## src/rtl/adpll_cfg_pkg.sv

```systemverilog
`default_nettype none
// ============================================================================
//  Module      : adpll_cfg_pkg
//  Description : Shared widths, table depth and FSM state encoding for the
//                ADPLL configuration writer.
//  Revision    : 1.0 - initial release
// ============================================================================
package adpll_cfg_pkg;

    localparam int unsigned c_idx_w     = 3;
    localparam int unsigned c_val_w     = 5;
    localparam int unsigned c_tbl_depth = 8;

    typedef enum logic [2:0] {
        ST_IDLE  = 3'd0,
        ST_CLR   = 3'd1,
        ST_SETUP = 3'd2,
        ST_PGM   = 3'd3,
        ST_HOLD  = 3'd4,
        ST_NEXT  = 3'd5,
        ST_DONE  = 3'd6
    } cfg_state_e;

endpackage
`default_nettype wire

```

## src/rtl/adpll_cfg_prienc.sv

```systemverilog
`default_nettype none
// ============================================================================
//  Module      : adpll_cfg_prienc
//  Description : Lowest-set-bit finder over (vector AND mask), with valid flag.
//  Revision    : 1.0 - initial release
// ============================================================================
module adpll_cfg_prienc
    import adpll_cfg_pkg::*;
(
    input  logic [c_tbl_depth-1:0] i_vec,
    input  logic [c_tbl_depth-1:0] i_mask,
    output logic [c_idx_w-1:0]     o_idx,
    output logic                   o_valid
);

    logic [c_tbl_depth-1:0] w_hits;

    assign w_hits  = i_vec & i_mask;
    assign o_valid = |w_hits;

    // Descending scan so the lowest set bit is the last one written.
    always_comb begin
        o_idx = '0;
        for (int i = c_tbl_depth - 1; i >= 0; i--) begin
            if (w_hits[i]) begin
                o_idx = i[c_idx_w-1:0];
            end
        end
    end

endmodule
`default_nettype wire

```

## src/rtl/adpll_cfg_writer.sv

```systemverilog
`default_nettype none
// ============================================================================
//  Module      : adpll_cfg_writer
//  Description : Shadow-table driven ADPLL programming sequencer.
//                Optional macro ADPLL_CFG_AUTOCLR_EN adds a clr phase at start.
//  Revision    : 1.0 - initial release
// ============================================================================
module adpll_cfg_writer
    import adpll_cfg_pkg::*;
#(
    parameter int unsigned CLR_CYC   = 2,
    parameter int unsigned SETUP_CYC = 1,
    parameter int unsigned PGM_CYC   = 2,
    parameter int unsigned HOLD_CYC  = 1
) (
    input  logic                   clk,
    input  logic                   rst_n,
    input  logic                   wr_en,
    input  logic [c_idx_w-1:0]     wr_addr,
    input  logic [c_val_w-1:0]     wr_data,
    input  logic [c_tbl_depth-1:0] wr_mask,
    input  logic                   mask_ld,
    input  logic                   start,
    input  logic                   abort,
    output logic                   clr,
    output logic                   pgm,
    output logic [c_idx_w-1:0]     param_sel,
    output logic [c_val_w-1:0]     pgm_value,
    output logic                   busy,
    output logic                   done,
    output logic                   wr_err
);

    // A zero-length phase would be meaningless; it is stretched to one cycle.
    localparam int unsigned c_clr_eff   = (CLR_CYC   == 0) ? 1 : CLR_CYC;
    localparam int unsigned c_setup_eff = (SETUP_CYC == 0) ? 1 : SETUP_CYC;
    localparam int unsigned c_pgm_eff   = (PGM_CYC   == 0) ? 1 : PGM_CYC;
    localparam int unsigned c_hold_eff  = (HOLD_CYC  == 0) ? 1 : HOLD_CYC;
    localparam int unsigned c_max_a     = (c_clr_eff > c_setup_eff) ? c_clr_eff : c_setup_eff;
    localparam int unsigned c_max_b     = (c_pgm_eff > c_hold_eff) ? c_pgm_eff : c_hold_eff;
    localparam int unsigned c_cnt_max   = (c_max_a > c_max_b) ? c_max_a : c_max_b;
    localparam int unsigned c_cnt_w     = (c_cnt_max > 1) ? $clog2(c_cnt_max) : 1;

    localparam logic [c_cnt_w-1:0] c_setup_last = c_cnt_w'(c_setup_eff - 1);
    localparam logic [c_cnt_w-1:0] c_pgm_last   = c_cnt_w'(c_pgm_eff - 1);
    localparam logic [c_cnt_w-1:0] c_hold_last  = c_cnt_w'(c_hold_eff - 1);
`ifdef ADPLL_CFG_AUTOCLR_EN
    localparam logic [c_cnt_w-1:0] c_clr_last   = c_cnt_w'(c_clr_eff - 1);
`endif

    cfg_state_e             r_state, w_state_nxt;
    logic [c_cnt_w-1:0]     r_cnt, w_cnt_nxt;
    logic [c_tbl_depth-1:0] r_above, w_above_nxt;
    logic [c_idx_w-1:0]     r_sel, w_sel_nxt;
    logic [c_val_w-1:0]     r_val, w_val_nxt;
    logic [c_tbl_depth-1:0] r_mask;
    logic [c_val_w-1:0]     r_table [c_tbl_depth];
    logic                   r_pgm, r_busy, r_done, r_wr_err;
    logic [c_idx_w-1:0]     w_pe_idx;
    logic                   w_pe_valid;

    adpll_cfg_prienc u_prienc (
        .i_vec   (r_mask),
        .i_mask  (r_above),
        .o_idx   (w_pe_idx),
        .o_valid (w_pe_valid)
    );

    always_comb begin
        w_state_nxt = r_state;
        w_cnt_nxt   = r_cnt;
        w_above_nxt = r_above;
        w_sel_nxt   = r_sel;
        w_val_nxt   = r_val;
        case (r_state)
            ST_IDLE: begin
                if (start) begin
                    w_above_nxt = '1;
                    w_cnt_nxt   = '0;
`ifdef ADPLL_CFG_AUTOCLR_EN
                    w_state_nxt = ST_CLR;
`else
                    w_state_nxt = ST_NEXT;
`endif
                end
            end
`ifdef ADPLL_CFG_AUTOCLR_EN
            ST_CLR: begin
                if (r_cnt == c_clr_last) begin
                    w_cnt_nxt   = '0;
                    w_state_nxt = ST_NEXT;
                end else begin
                    w_cnt_nxt = r_cnt + 1'b1;
                end
            end
`endif
            ST_NEXT: begin
                if (w_pe_valid) begin
                    w_sel_nxt   = w_pe_idx;
                    w_val_nxt   = r_table[w_pe_idx];
                    // Only indices strictly above this one remain eligible.
                    w_above_nxt = ({c_tbl_depth{1'b1}} << 1) << w_pe_idx;
                    w_cnt_nxt   = '0;
                    w_state_nxt = ST_SETUP;
                end else begin
                    w_state_nxt = ST_DONE;
                end
            end
            ST_SETUP: begin
                if (r_cnt == c_setup_last) begin
                    w_cnt_nxt   = '0;
                    w_state_nxt = ST_PGM;
                end else begin
                    w_cnt_nxt = r_cnt + 1'b1;
                end
            end
            ST_PGM: begin
                if (r_cnt == c_pgm_last) begin
                    w_cnt_nxt   = '0;
                    w_state_nxt = ST_HOLD;
                end else begin
                    w_cnt_nxt = r_cnt + 1'b1;
                end
            end
            ST_HOLD: begin
                if (r_cnt == c_hold_last) begin
                    w_cnt_nxt   = '0;
                    w_state_nxt = ST_NEXT;
                end else begin
                    w_cnt_nxt = r_cnt + 1'b1;
                end
            end
            ST_DONE: w_state_nxt = ST_IDLE;
            default: w_state_nxt = ST_IDLE;
        endcase
        // Abort beats everything, including a start arriving in IDLE.
        if (abort) begin
            w_state_nxt = ST_IDLE;
        end
    end

    always_ff @(posedge clk) begin
        if (!rst_n) begin
            r_state  <= ST_IDLE;
            r_cnt    <= '0;
            r_above  <= '0;
            r_sel    <= '0;
            r_val    <= '0;
            r_mask   <= '0;
            r_pgm    <= 1'b0;
            r_busy   <= 1'b0;
            r_done   <= 1'b0;
            r_wr_err <= 1'b0;
        end else begin
            r_state  <= w_state_nxt;
            r_cnt    <= w_cnt_nxt;
            r_above  <= w_above_nxt;
            r_sel    <= w_sel_nxt;
            r_val    <= w_val_nxt;
            r_pgm    <= (w_state_nxt == ST_PGM);
            r_busy   <= (w_state_nxt != ST_IDLE) && (w_state_nxt != ST_DONE);
            r_done   <= (w_state_nxt == ST_DONE);
            r_wr_err <= (wr_en || mask_ld) && r_busy;
            if (mask_ld && !r_busy) begin
                r_mask <= wr_mask;
            end
        end
    end

    always_ff @(posedge clk) begin
        if (!rst_n) begin
            for (int i = 0; i < c_tbl_depth; i++) begin
                r_table[i] <= '0;
            end
        end else if (wr_en && !r_busy) begin
            r_table[wr_addr] <= wr_data;
        end
    end

`ifdef ADPLL_CFG_AUTOCLR_EN
    logic r_clr;

    always_ff @(posedge clk) begin
        if (!rst_n) begin
            r_clr <= 1'b0;
        end else begin
            r_clr <= (w_state_nxt == ST_CLR);
        end
    end

    assign clr = r_clr;
`else
    assign clr = 1'b0;
`endif

    assign pgm       = r_pgm;
    assign param_sel = r_sel;
    assign pgm_value = r_val;
    assign busy      = r_busy;
    assign done      = r_done;
    assign wr_err    = r_wr_err;

endmodule
`default_nettype wire

```

## config.mk

```make
export PLATFORM = asap7
export DESIGN_NAME = adpll_cfg_writer
export DESIGN_NICKNAME = d
export VERILOG_FILES = /design/src/rtl/adpll_cfg_pkg.sv /design/src/rtl/adpll_cfg_prienc.sv /design/src/rtl/adpll_cfg_writer.sv
export SDC_FILE = /design/constraint.sdc
export NUM_CORES = 1
export LEC_CHECK = 0
export CAP_MARGIN = 20
export CORE_AREA = 0.5 0.5 10.4 10.6
export CORNER = WC
export CTS_CLUSTER_DIAMETER = 40
export DETAILED_ROUTE_END_ITERATION = 16
export DIE_AREA = 0 0 10.9 11.1
export DONT_BUFFER_PORTS = 1
export PLACE_DENSITY = 0.76
export SYNTH_ARGS = -nofsm -noshare
export SYNTH_HDL_FRONTEND = slang
export SYNTH_HIERARCHICAL = 1
export SYNTH_MINIMUM_KEEP_SIZE = 0
export SYNTH_SLANG_ARGS = --single-unit
```

## constraint.sdc

```tcl
# times in ps, capacitances in fF
create_clock -name clk -period 515 [get_ports clk]
set_input_delay 154.5 -clock clk [delete_from_list [all_inputs] [get_ports clk]]
set_output_delay 154.5 -clock clk [all_outputs]
set_load 0.5 [all_outputs]
```

# --- Yosys cells after proc, flatten, opt, wreduce, memory -nomap -nowiden ---
# Memory sizes are Yosys's and may differ from the RTL's. A register that Yosys moved wholly into a read port is not among the register bits.
# Index checks and enable logic that the tools add are counted.
word_totals:
  ff_bits: 27
  ramBits: 40
  inputBits: 22
  output_inout_bits: 13
  wordCells: 69
  n_memories: 1
op_classes:
  add_sub_neg: 1
  eq_ne: 9
  n_shift: 1
  mux: 30
  n_bitwise: 1
  n_reduce_logical: 17
memory_table:
  columns: ["memory", "depth", "word_bits", "read_ports", "rd_clocked_by_memory_dff", "wr", "line", "source"]
  rows:
  - ["r_table", 8, 5, 1, 1, 8, "adpll_cfg_writer.sv:57", "logic [c_val_w-1:0] r_table [c_tbl_depth];"]
op_table:
  columns: ["cell", "n"]
  rows:
  - ["3-bit two-way mux", 15]
  - ["8-bit two-way mux", 2]
  - ["8-bit case mux with 2 select lines", 1]
  - ["3-bit case mux with 5 select lines", 1]
  - ["3-bit by 2-bit equality test with 1-bit output (second input constant)", 3]
  - ["3-bit equality test (second input constant)", 3]
  - ["1-bit two-way mux", 9]
  - ["8-bit bitwise AND", 1]
  - ["8-bit OR reduction", 1]
  - ["8-bit by 3-bit left shift with 8-bit output (first input constant)", 1]
  - ["3-bit AND reduction", 2]
  - ["5-bit two-way mux", 1]
  - ["5-bit OR reduction", 1]
  - ["1-bit logical AND", 4]
  - ["1-bit case mux with 4 select lines", 1]
  - ["4-bit nonzero test", 1]
  - ["3-bit logical NOT", 1]
  - ["3-bit != test (second input constant)", 1]
  - ["3-bit nonzero test", 1]
  - ["1-bit logical NOT", 2]
  - ["2-bit by 1-bit != test with 1-bit output (second input constant)", 1]
  - ["2-bit != test (second input constant)", 1]
  - ["2-bit AND reduction", 1]
  - ["2-bit nonzero test", 1]
  - ["other kinds (3)", 3]

# --- Longest topological paths before layout ---
# Gate-level depths: netlist (run 1).
logic_depth:
  ltp_word: 12
  ltp_mapped: 10

# --- By module ---
# Netlist (run 1), hierarchy kept.
modules_own_cells:
  columns: ["mod", "n_inst", "cells_per_inst", "area_per_inst_um2"]
  rows:
  - ["adpll_cfg_writer", 1, 421, 50.593]
  - ["adpll_cfg_prienc", 1, 20, 2.187]

# --- Worst setup path after synthesis (run 1) ---
# OpenSTA, ideal clock, no wires.
synth_timing:
  kind: "reg-to-reg"
  startpoint: "register r_mask[6]"
  endpoint: "register r_val[0], in the netlist pgm_value[0], read port of r_table"
  setup_time_ps: 9.3
  arrival_ps: 456.5
  required_time_ps: 505.7
  slack_ps: 49.2
  path_stages_with_launch: 10
  n_path_buf: 2
  synth_period_minus_slack_ps: 465.8
  path_cell_list: "DFFHQNx1 INVx1 AO22x2 AO222x2 AND3x2 BUFx6f BUFx2 OA211x2 OR4x1 AO22x2"
synth_between:
  elab_chain_len: 8
synth_lines:
  columns: ["element", "line", "source"]
  rows:
  - ["from (decl)", "adpll_cfg_writer.sv:56", "logic [c_tbl_depth-1:0] r_mask;"]
  - ["from (signal assigned)", "adpll_cfg_writer.sv:165", "r_mask <= wr_mask;"]
  - ["8-bit bitwise AND", "adpll_cfg_prienc.sv:18", "assign w_hits = i_vec & i_mask;"]
  - ["3-bit two-way mux (7 in series)", "adpll_cfg_prienc.sv:25", "if (w_hits[i]) begin"]
  - ["named net w_pe_idx[1]", "adpll_cfg_writer.sv:59", "logic [c_idx_w-1:0] w_pe_idx;"]
  - ["to (decl)", "adpll_cfg_writer.sv:55", "logic [c_val_w-1:0] r_val, w_val_nxt;"]
# The timed path passes the listed nets, and every way through them passes these cells.
# A chain may end at the register's enable or synchronous reset.

# --- Worst setup path after layout (run 1) ---
layout_timing:
  startpoint: "register r_mask[6]"
  endpoint: "register r_val[2], in the netlist pgm_value[2], read port of r_table"
# Same word-level chain as after synthesis.

==> results of run 1 <==
metrics by stage:
stage / setup slack [ps] / hold slack (ps) / area [um^2] / total power (uW)
4_1_cts: 16.4 / 46.6 / 54.6 / 261
5_1_grt: 2.84 / 43.6 / 54.6 / 268
3_5_place_dp: 29.8 / 85.1 / 53.1 / 186
2_1_floorplan: 49.2 / 82.1 / 52.8 / 185
3_3_place_gp: 36.6 / 86.2 / 53.1 / 185
6_report: 13.0 / 54.4 / 54.6 / 261
power by group:
part	internal [uW]	total, uW	switching [uW]
combinational	19.8	42.2	22.0
clock	35.5	80.7	45.2
sequential	135	139	3.18
per-layer routing:
| metal | vias to the layer above | global-route usage | part of all wire |
|---|---|---|---|
| M7 | - | 0 | 0 |
| M5 | 0 | 0.0382 | 0.032 |
| M1 | 1449 | - | - |
| M3 | 188 | 0.215 | 0.50 |
| M2 | 1997 | 0.233 | 0.38 |
| M6 | 0 | 0 | 0 |
| M4 | 36 | 0.0289 | 0.082 |
worst max-delay path: stages, from the launching register on:
cell and delay, ps:
DFFHQNx1 98, INVx1 29, AO22x2 42, AO222x2 38, AND3x2 67, BUFx6f 47
NAND2x1 17, OA211x2 58, OR4x1 60, AO22x2 41
synthesized netlist by cell type, drive strengths merged, types with 2 or more instances:
master / count / area share
INV: 83 / 0.070
DFFHQN: 72 / 0.40
AND3: 56 / 0.098
AO21: 51 / 0.086
NAND2: 43 / 0.072
OA211: 33 / 0.073
BUF: 29 / 0.045
AND2: 15 / 0.027
NOR2: 8 / 0.013
OR4: 8 / 0.015
AO22: 7 / 0.019
OA21: 7 / 0.014
AND4: 6 / 0.012
OR3: 5 / 0.0083
AO32: 3 / 0.0066
AOI211: 3 / 0.0099
AO222: 2 / 0.0066
AOI21: 2 / 0.0044
flip-flops by register name, indices dropped and copies added (netlist names):
signal     count
done           1
r_above        8
r_cnt          1
r_mask         8
pgm_value      5
pgm            1
busy           1
r_state        3
r_table       40
wr_err         1
param_sel      3
cell families after synthesis:
logic type             Yosys count
flip-flops                      72
AND/OR/NAND/NOR                142
AO/OA/AOI/OAI                  114
buffers and inverters          112
other                            1
final cells by class:
class                           instances  area, um^2
Sequential cell                        72        21.0
Clock buffer                           15        1.44
Fill cell                             507        43.6
Tie cell                                1      0.0437
Inverter                               83        3.69
Multi-Input combinational cell        256        25.7
Tap cell                               74        2.16
Timing Repair Buffer                    4       0.510
Clock inverter                          1      0.0729
path summary, 6_finish.rpt:
path	start	endpoint	cells past startpoint
hold / removal	wr_data[1]	r_table[2][1]$_SDFFCE_PN0P_	1
setup reg to reg	r_mask[6]$_SDFFE_PN0P_	pgm_value[2]$_SDFFE_PN0P_	9
hold reg to reg	r_above[6]$_SDFFE_PN0P_	r_above[6]$_SDFFE_PN0P_	1
setup / recovery	r_mask[6]$_SDFFE_PN0P_	pgm_value[2]$_SDFFE_PN0P_	9
==> reports/qor.yml, run 1 <==
status: "completed"
htreeDepth: 3
final.min_clock_period_ps: 502
clockBufferDepth: 2
port-buffer-count: 0
clock_latency_ps: 99
row_count: 37
grt_max_degree: 62
antenna_cells: 0
end_kind: "register"
cts.clk_slew.worst_paths_ps: 59
relSlewSlack: 0.530
drcViolationCount: 0
async_flop_share: 0
path_max_fanout: 13
synth_fa_ha_area_frac: 0
stdcell_count: 506
die_h_um: 11.1
drive_gt1_frac: 0.229
p_leak_uw: 0.658
worstPathRequired_ps: 611
synth_cells: 441
clock.fmax_mhz: 1990
core_area_um2: 98.2
drtAntennaViolNets: 0
wl_m2_um: 387
grt_overflow: 0
cts-root-buf: "BUFx2"
gp_congestion: 0.556
routedWlPerCell_um: 2.00
wl_m4_um: 83
final_common_cell: "INVx1"
clkSinkCount: 72
start_util: 0.538
worstMarginPinSlew_ps: 150
max-vdd-ir-drop_mv: 1.50
syn_to_final_growth_pct: 3.40
drv_cap: 0
drtPass1Iterations: 2
start_kind: "register"
fin_setup_tns_ps: 0
worstSetupPathType: "register to register"
rsz0062_at_grt: "false"
ios: 35
synth_seq_cells: 72
seq_area_frac_synth: 0.398
hold_class: "input port to register"
fin_nets: 449
cts_tree: "done"
dieArea_um2: 121
cts_buffers: 9
num_vias: 3670
die_x_um: 10.9
setup_violations: 0
drt_iter0_drc: 87
grt_pass1_vias: 3368
power_density_mw_per_mm2: 4790
finalMaxSlewViolations: 0
final_core_utilization: 0.556
synth_comb_area_leader: "simple AND/OR/NAND/NOR gates"
synth.distinct_cells: 36
r2r_slack_ps: 13
synthFlopType: "DFFHQNx1"
cts_resized: 0
wl_m3_um: 507
synthSimpleGateAreaFrac: 0.247
grt_first_pass_wirelength_um: 1610
syn_area_um2: 52.8
synth_nets: 463
dp.cells: 490
finalHoldViolCount: 0
finClkSkew_ps: 9.72
postCtsSetupRepairBufs: 0
viasPerCell: 7.25
yosys_warnings: 33
syn_area_per_cell_um2: 0.120
min_period_over_period: 0.975
postRouteWirelength_um: 1010
final_cell_mix: "INVx1 (81), DFFHQNx1 (72), AND3x1 (53), AO21x1 (46), NAND2x1 (42)"
crit_arrival_ps: 598
synthXorXnorAreaFrac: 0
synth-compound-area-share: 0.239
hold_buffers: 0
dp.final_hpwl_um: 718
grt_usage: 0.106
(Power assumes the default switching activity.)
==> run 2: changes to the inputs <==
--- a/config.mk
+++ b/config.mk
@@ -15,6 +15,4 @@
 export PLACE_DENSITY = 0.76
 export SYNTH_ARGS = -nofsm -noshare
 export SYNTH_HDL_FRONTEND = slang
-export SYNTH_HIERARCHICAL = 1
-export SYNTH_MINIMUM_KEEP_SIZE = 0
 export SYNTH_SLANG_ARGS = --single-unit
==> run 2 against run 1 <==
  * Count of clock-buffer cells in the layout unchanged
  * Sequential cell count did not move
  * Clock power up 14%
  * Register-to-register slack gained 15 ps
  * Final cell count down 0.99%
  * Sequential share of layout area decreased by 0.072 points
  * Clock skew decreased by 0.90 ps
  * Sequential power hardly changed
  * Global-route usage decreased by 0.84 points
  * Largest cell class unchanged
  * Highest routed layer unchanged
==> reports/qor.yml, run 2 <==
status: "completed"  # unchanged
final_common_cell: "DFFHQNx1"  # was INVx1
grt_overflow: 0  # unchanged
drv_cap: 0  # unchanged
combPwrFrac: 0.186  # was 0.161
crit_chain: "OA22x2 > OA211x2 > AND2x2 > AO21x1 > OAI22x1 > OA31x2"  # was INVx1 > AO22x2 > AO222x2 > AND3x2 > BUFx6f > NAND2x1 > OA211x2 > OR4x1 > AO22x2
dieArea_um2: 121  # unchanged
cts_resized: 0  # unchanged
synth-compound-area-share: 0.243  # was 0.239
antenna_cells: 0  # unchanged
place_area_um2: 52.9  # was 53.1 um^2
hold_buffers: 0  # unchanged
clkSinkCount: 72  # unchanged
syn_area_um2: 52.7  # was 52.8 um^2
cp_slowest_stage_delay_ps: 120  # was 98 ps
routedWlPerCell_um: 1.85  # was 2.00 um
grt_pass1_vias: 3249  # was 3368
setup_violations: 0  # unchanged
ios: 35  # unchanged
yosys_warnings: 1  # was 33
power_frac_clock: 0.322  # was 0.309
synthSimpleGateAreaFrac: 0.255  # was 0.247
cts_tree: "done"  # unchanged
port-buffer-count: 0  # unchanged
postCtsSetupRepairBufs: 0  # unchanged
core_area_um2: 98.2  # unchanged
p_seq_frac: 0.493  # was 0.530
cp_top_family: "compound AO/OA/AOI/OAI gates"  # unchanged
start_kind: "register"  # unchanged
seq_area_frac_synth: 0.398  # about the same
synthFlopType: "DFFHQNx1"  # unchanged
min_period_over_period: 0.945  # was 0.975
finalMaxSlewViolations: 0  # unchanged
relSlewSlack: 0.391  # was 0.530
viasPerCell: 7.06  # was 7.25
htreeDepth: 3  # unchanged
drive_gt1_frac: 0.241  # was 0.229
worstPathRequired_ps: 590  # was 611 ps
postRouteWirelength_um: 928  # was 1010 um
top_regs: "r_table (40), r_above (8), r_mask (8)"  # unchanged
worstSetupPathType: "register to register"  # unchanged
ys_top_cells_by_count: "DFFHQNx1 (72), INVx1 (63), AO21x1 (56), AND3x1 (54), NAND2x1 (34)"  # was INVx1 (81), DFFHQNx1 (72), AND3x1 (53), AO21x1 (46), NAND2x1 (42)
rsz0062_at_grt: "false"  # unchanged
start_util: 0.537  # was 0.538
num_vias: 3535  # was 3670
finClkSkew_ps: 8.83  # was 9.72 ps
fin_nets: 445  # was 449
cp.depth: 6  # was 9
synth_comb_area_leader: "simple AND/OR/NAND/NOR gates"  # unchanged
grt_max_degree: 67  # was 62
synth_seq_cells: 72  # unchanged
clock_latency_ps: 96  # was 99 ps
slowest_stage: "OA211x2"  # was DFFHQNx1
p_leak_uw: 0.657  # was 0.658 uW
fin_setup_tns_ps: 0  # unchanged
r2r-end: "pgm_value[0]$_SDFFE_PN0P_"  # was pgm_value[2]$_SDFFE_PN0P_
grt_first_pass_wirelength_um: 1510  # was 1610 um
dp.final_hpwl_um: 654  # was 718 um
cts.clk_slew.worst_paths_ps: 54  # was 59 ps
drtPass1Iterations: 4  # was 2
reg2reg_depth: 6  # was 9
crit_buf_inv: 0  # was 2
power.total_uw: 286  # was 261 uW
die_h_um: 11.1  # unchanged
async_flop_share: 0  # unchanged
power_density_mw_per_mm2: 5240  # was 4790 mW/mm^2
row_count: 37  # unchanged
synth_cells: 438  # was 441
clock.fmax_mhz: 2060  # was 1990 MHz
hold_class: "input port to register"  # unchanged
max-vdd-ir-drop_mv: 1.81  # was 1.50 mV
grt_usage: 0.0974  # was 0.106
clockBufferDepth: 2  # unchanged
swShare: 0.261  # was 0.269
r2r_start: "r_above[1]$_SDFFE_PN0P_"  # was r_mask[6]$_SDFFE_PN0P_
regMostFlops: "r_table"  # unchanged
cts-root-buf: "BUFx2"  # unchanged
worstMarginPinSlew_ps: 195  # was 150 ps
finalHoldViolCount: 0  # unchanged
synthXorXnorAreaFrac: 0.00304  # was 0
die_x_um: 10.9  # unchanged
final_cell_mix: "DFFHQNx1 (72), INVx1 (63), AO21x1 (56), AND3x1 (54), NAND2x1 (34)"  # was INVx1 (81), DFFHQNx1 (72), AND3x1 (53), AO21x1 (46), NAND2x1 (42)
crit_arrival_ps: 561  # was 598 ps
drcViolationCount: 0  # unchanged
timing.critical_path.to: "pgm_value[0]$_SDFFE_PN0P_"  # was pgm_value[2]$_SDFFE_PN0P_
drtAntennaViolNets: 0  # unchanged
place_ws_ps: 43.3  # was 29.8 ps
gp_congestion: 0.527  # was 0.556
largest_register_ffs: 40  # unchanged
syn_area_per_cell_um2: 0.120  # about the same
synth_top_area_cell: "DFFHQNx1"  # unchanged
final_area_um2: 54.7  # was 54.6 um^2
startpoint: "r_above[1]$_SDFFE_PN0P_"  # was r_mask[6]$_SDFFE_PN0P_
synth_area_leaders: "DFFHQNx1 (40%), AO21x1 (9.3%), AND3x1 (9.0%), NAND2x1 (5.6%), INVx1 (5.2%)"  # was DFFHQNx1 (40%), AND3x1 (8.8%), AO21x1 (7.6%), OA211x2 (7.3%), NAND2x1 (7.0%)
synth_fa_ha_area_frac: 0  # unchanged
stdcell_count: 501  # was 506
p_sw_uw: 74.8  # was 70.4 uW
end_kind: "register"  # unchanged
synth.distinct_cells: 32  # was 36
finalWorstSetupSlack_ps: 28.4  # was 13.0 ps
dp.cells: 486  # was 490
p_int_uw: 211  # was 190 uW
synth_top_area_frac: 0.398  # about the same
synth_nets: 460  # was 463
path_max_fanout: 30  # was 13
cts_buffers: 9  # unchanged
synth_most_common_cell: "DFFHQNx1"  # was INVx1
final.min_clock_period_ps: 487  # was 502 ps
r2r_slack_ps: 28  # was 13 ps
drt_iter0_drc: 72  # was 87
syn_to_final_growth_pct: 3.76  # was 3.40%
-- run 2: changes by cell type after synthesis, sizes merged, moves of 5 or more --
cell   change
OR4        -6
OAI22      +6
AND2      +11
NAND2      -9
AO22       -7
OA211     -16
NOR2       +5
AO21       +5
OA21       +8
OR2        +8
INV       -19
-- run 2: cell type report --
type / instances / area, um^2
Clock buffer: 15 / 1.81
Fill cell: 507 / 43.5
Inverter: 64 / 2.81
Multi-Input combinational cell: 269 / 26.4
Sequential cell: 72 / 21.0
Tap cell: 74 / 2.16
Tie cell: 1 / 0.0437
Timing Repair Buffer: 6 / 0.437
-- run 2: kinds of logic after synthesis --
family | count (synthesis)
AO/OA/AOI/OAI | 117
XOR/XNOR | 1
buffers and inverters | 96
flip-flops | 72
other | 1
AND/OR/NAND/NOR | 151
-- run 2: per-layer routing --
layer / GRT usage / wire, um
M2: 0.227 / 370
M6: 0 / 0
M3: 0.190 / 455
M5: 0.0347 / 26
M4: 0.0234 / 76
M7: 0 / 0
-- run 2: worst min path at each step --
stage,startpoint,end,slack [ps],depth (start not counted)
3_5_place_dp,r_above[4]$_SDFFE_PN0P_,r_above[4]$_SDFFE_PN0P_,104,1
5_1_grt,rst_n,r_cnt$_SDFFE_PN0P_,41,1
6_report,rst_n,r_cnt$_SDFFE_PN0P_,49,1
3_3_place_gp,r_above[4]$_SDFFE_PN0P_,r_above[4]$_SDFFE_PN0P_,105,1
2_1_floorplan,r_above[4]$_SDFFE_PN0P_,r_above[4]$_SDFFE_PN0P_,95,1
4_1_cts,rst_n,r_cnt$_SDFFE_PN0P_,49,1
-- run 2: through the flow --
stage / hold WS [ps] / utilization
floorplan: 95.2 / -
global placement: 105 / 0.538
detailed placement: 104 / 0.538
CTS: 48.8 / 0.557
global route: 41.1 / 0.557
finish: 48.7 / 0.557
-- run 2: power by group through the flow --
stage	registers [uW]	logic, uW	clock network, uW
3_5_place_dp	147	52.8	0
2_1_floorplan	146	52.4	0
6_report	141	53.2	92.1
5_1_grt	141	55.7	96.4
4_1_cts	141	53.1	92.7
3_3_place_gp	147	52.5	0
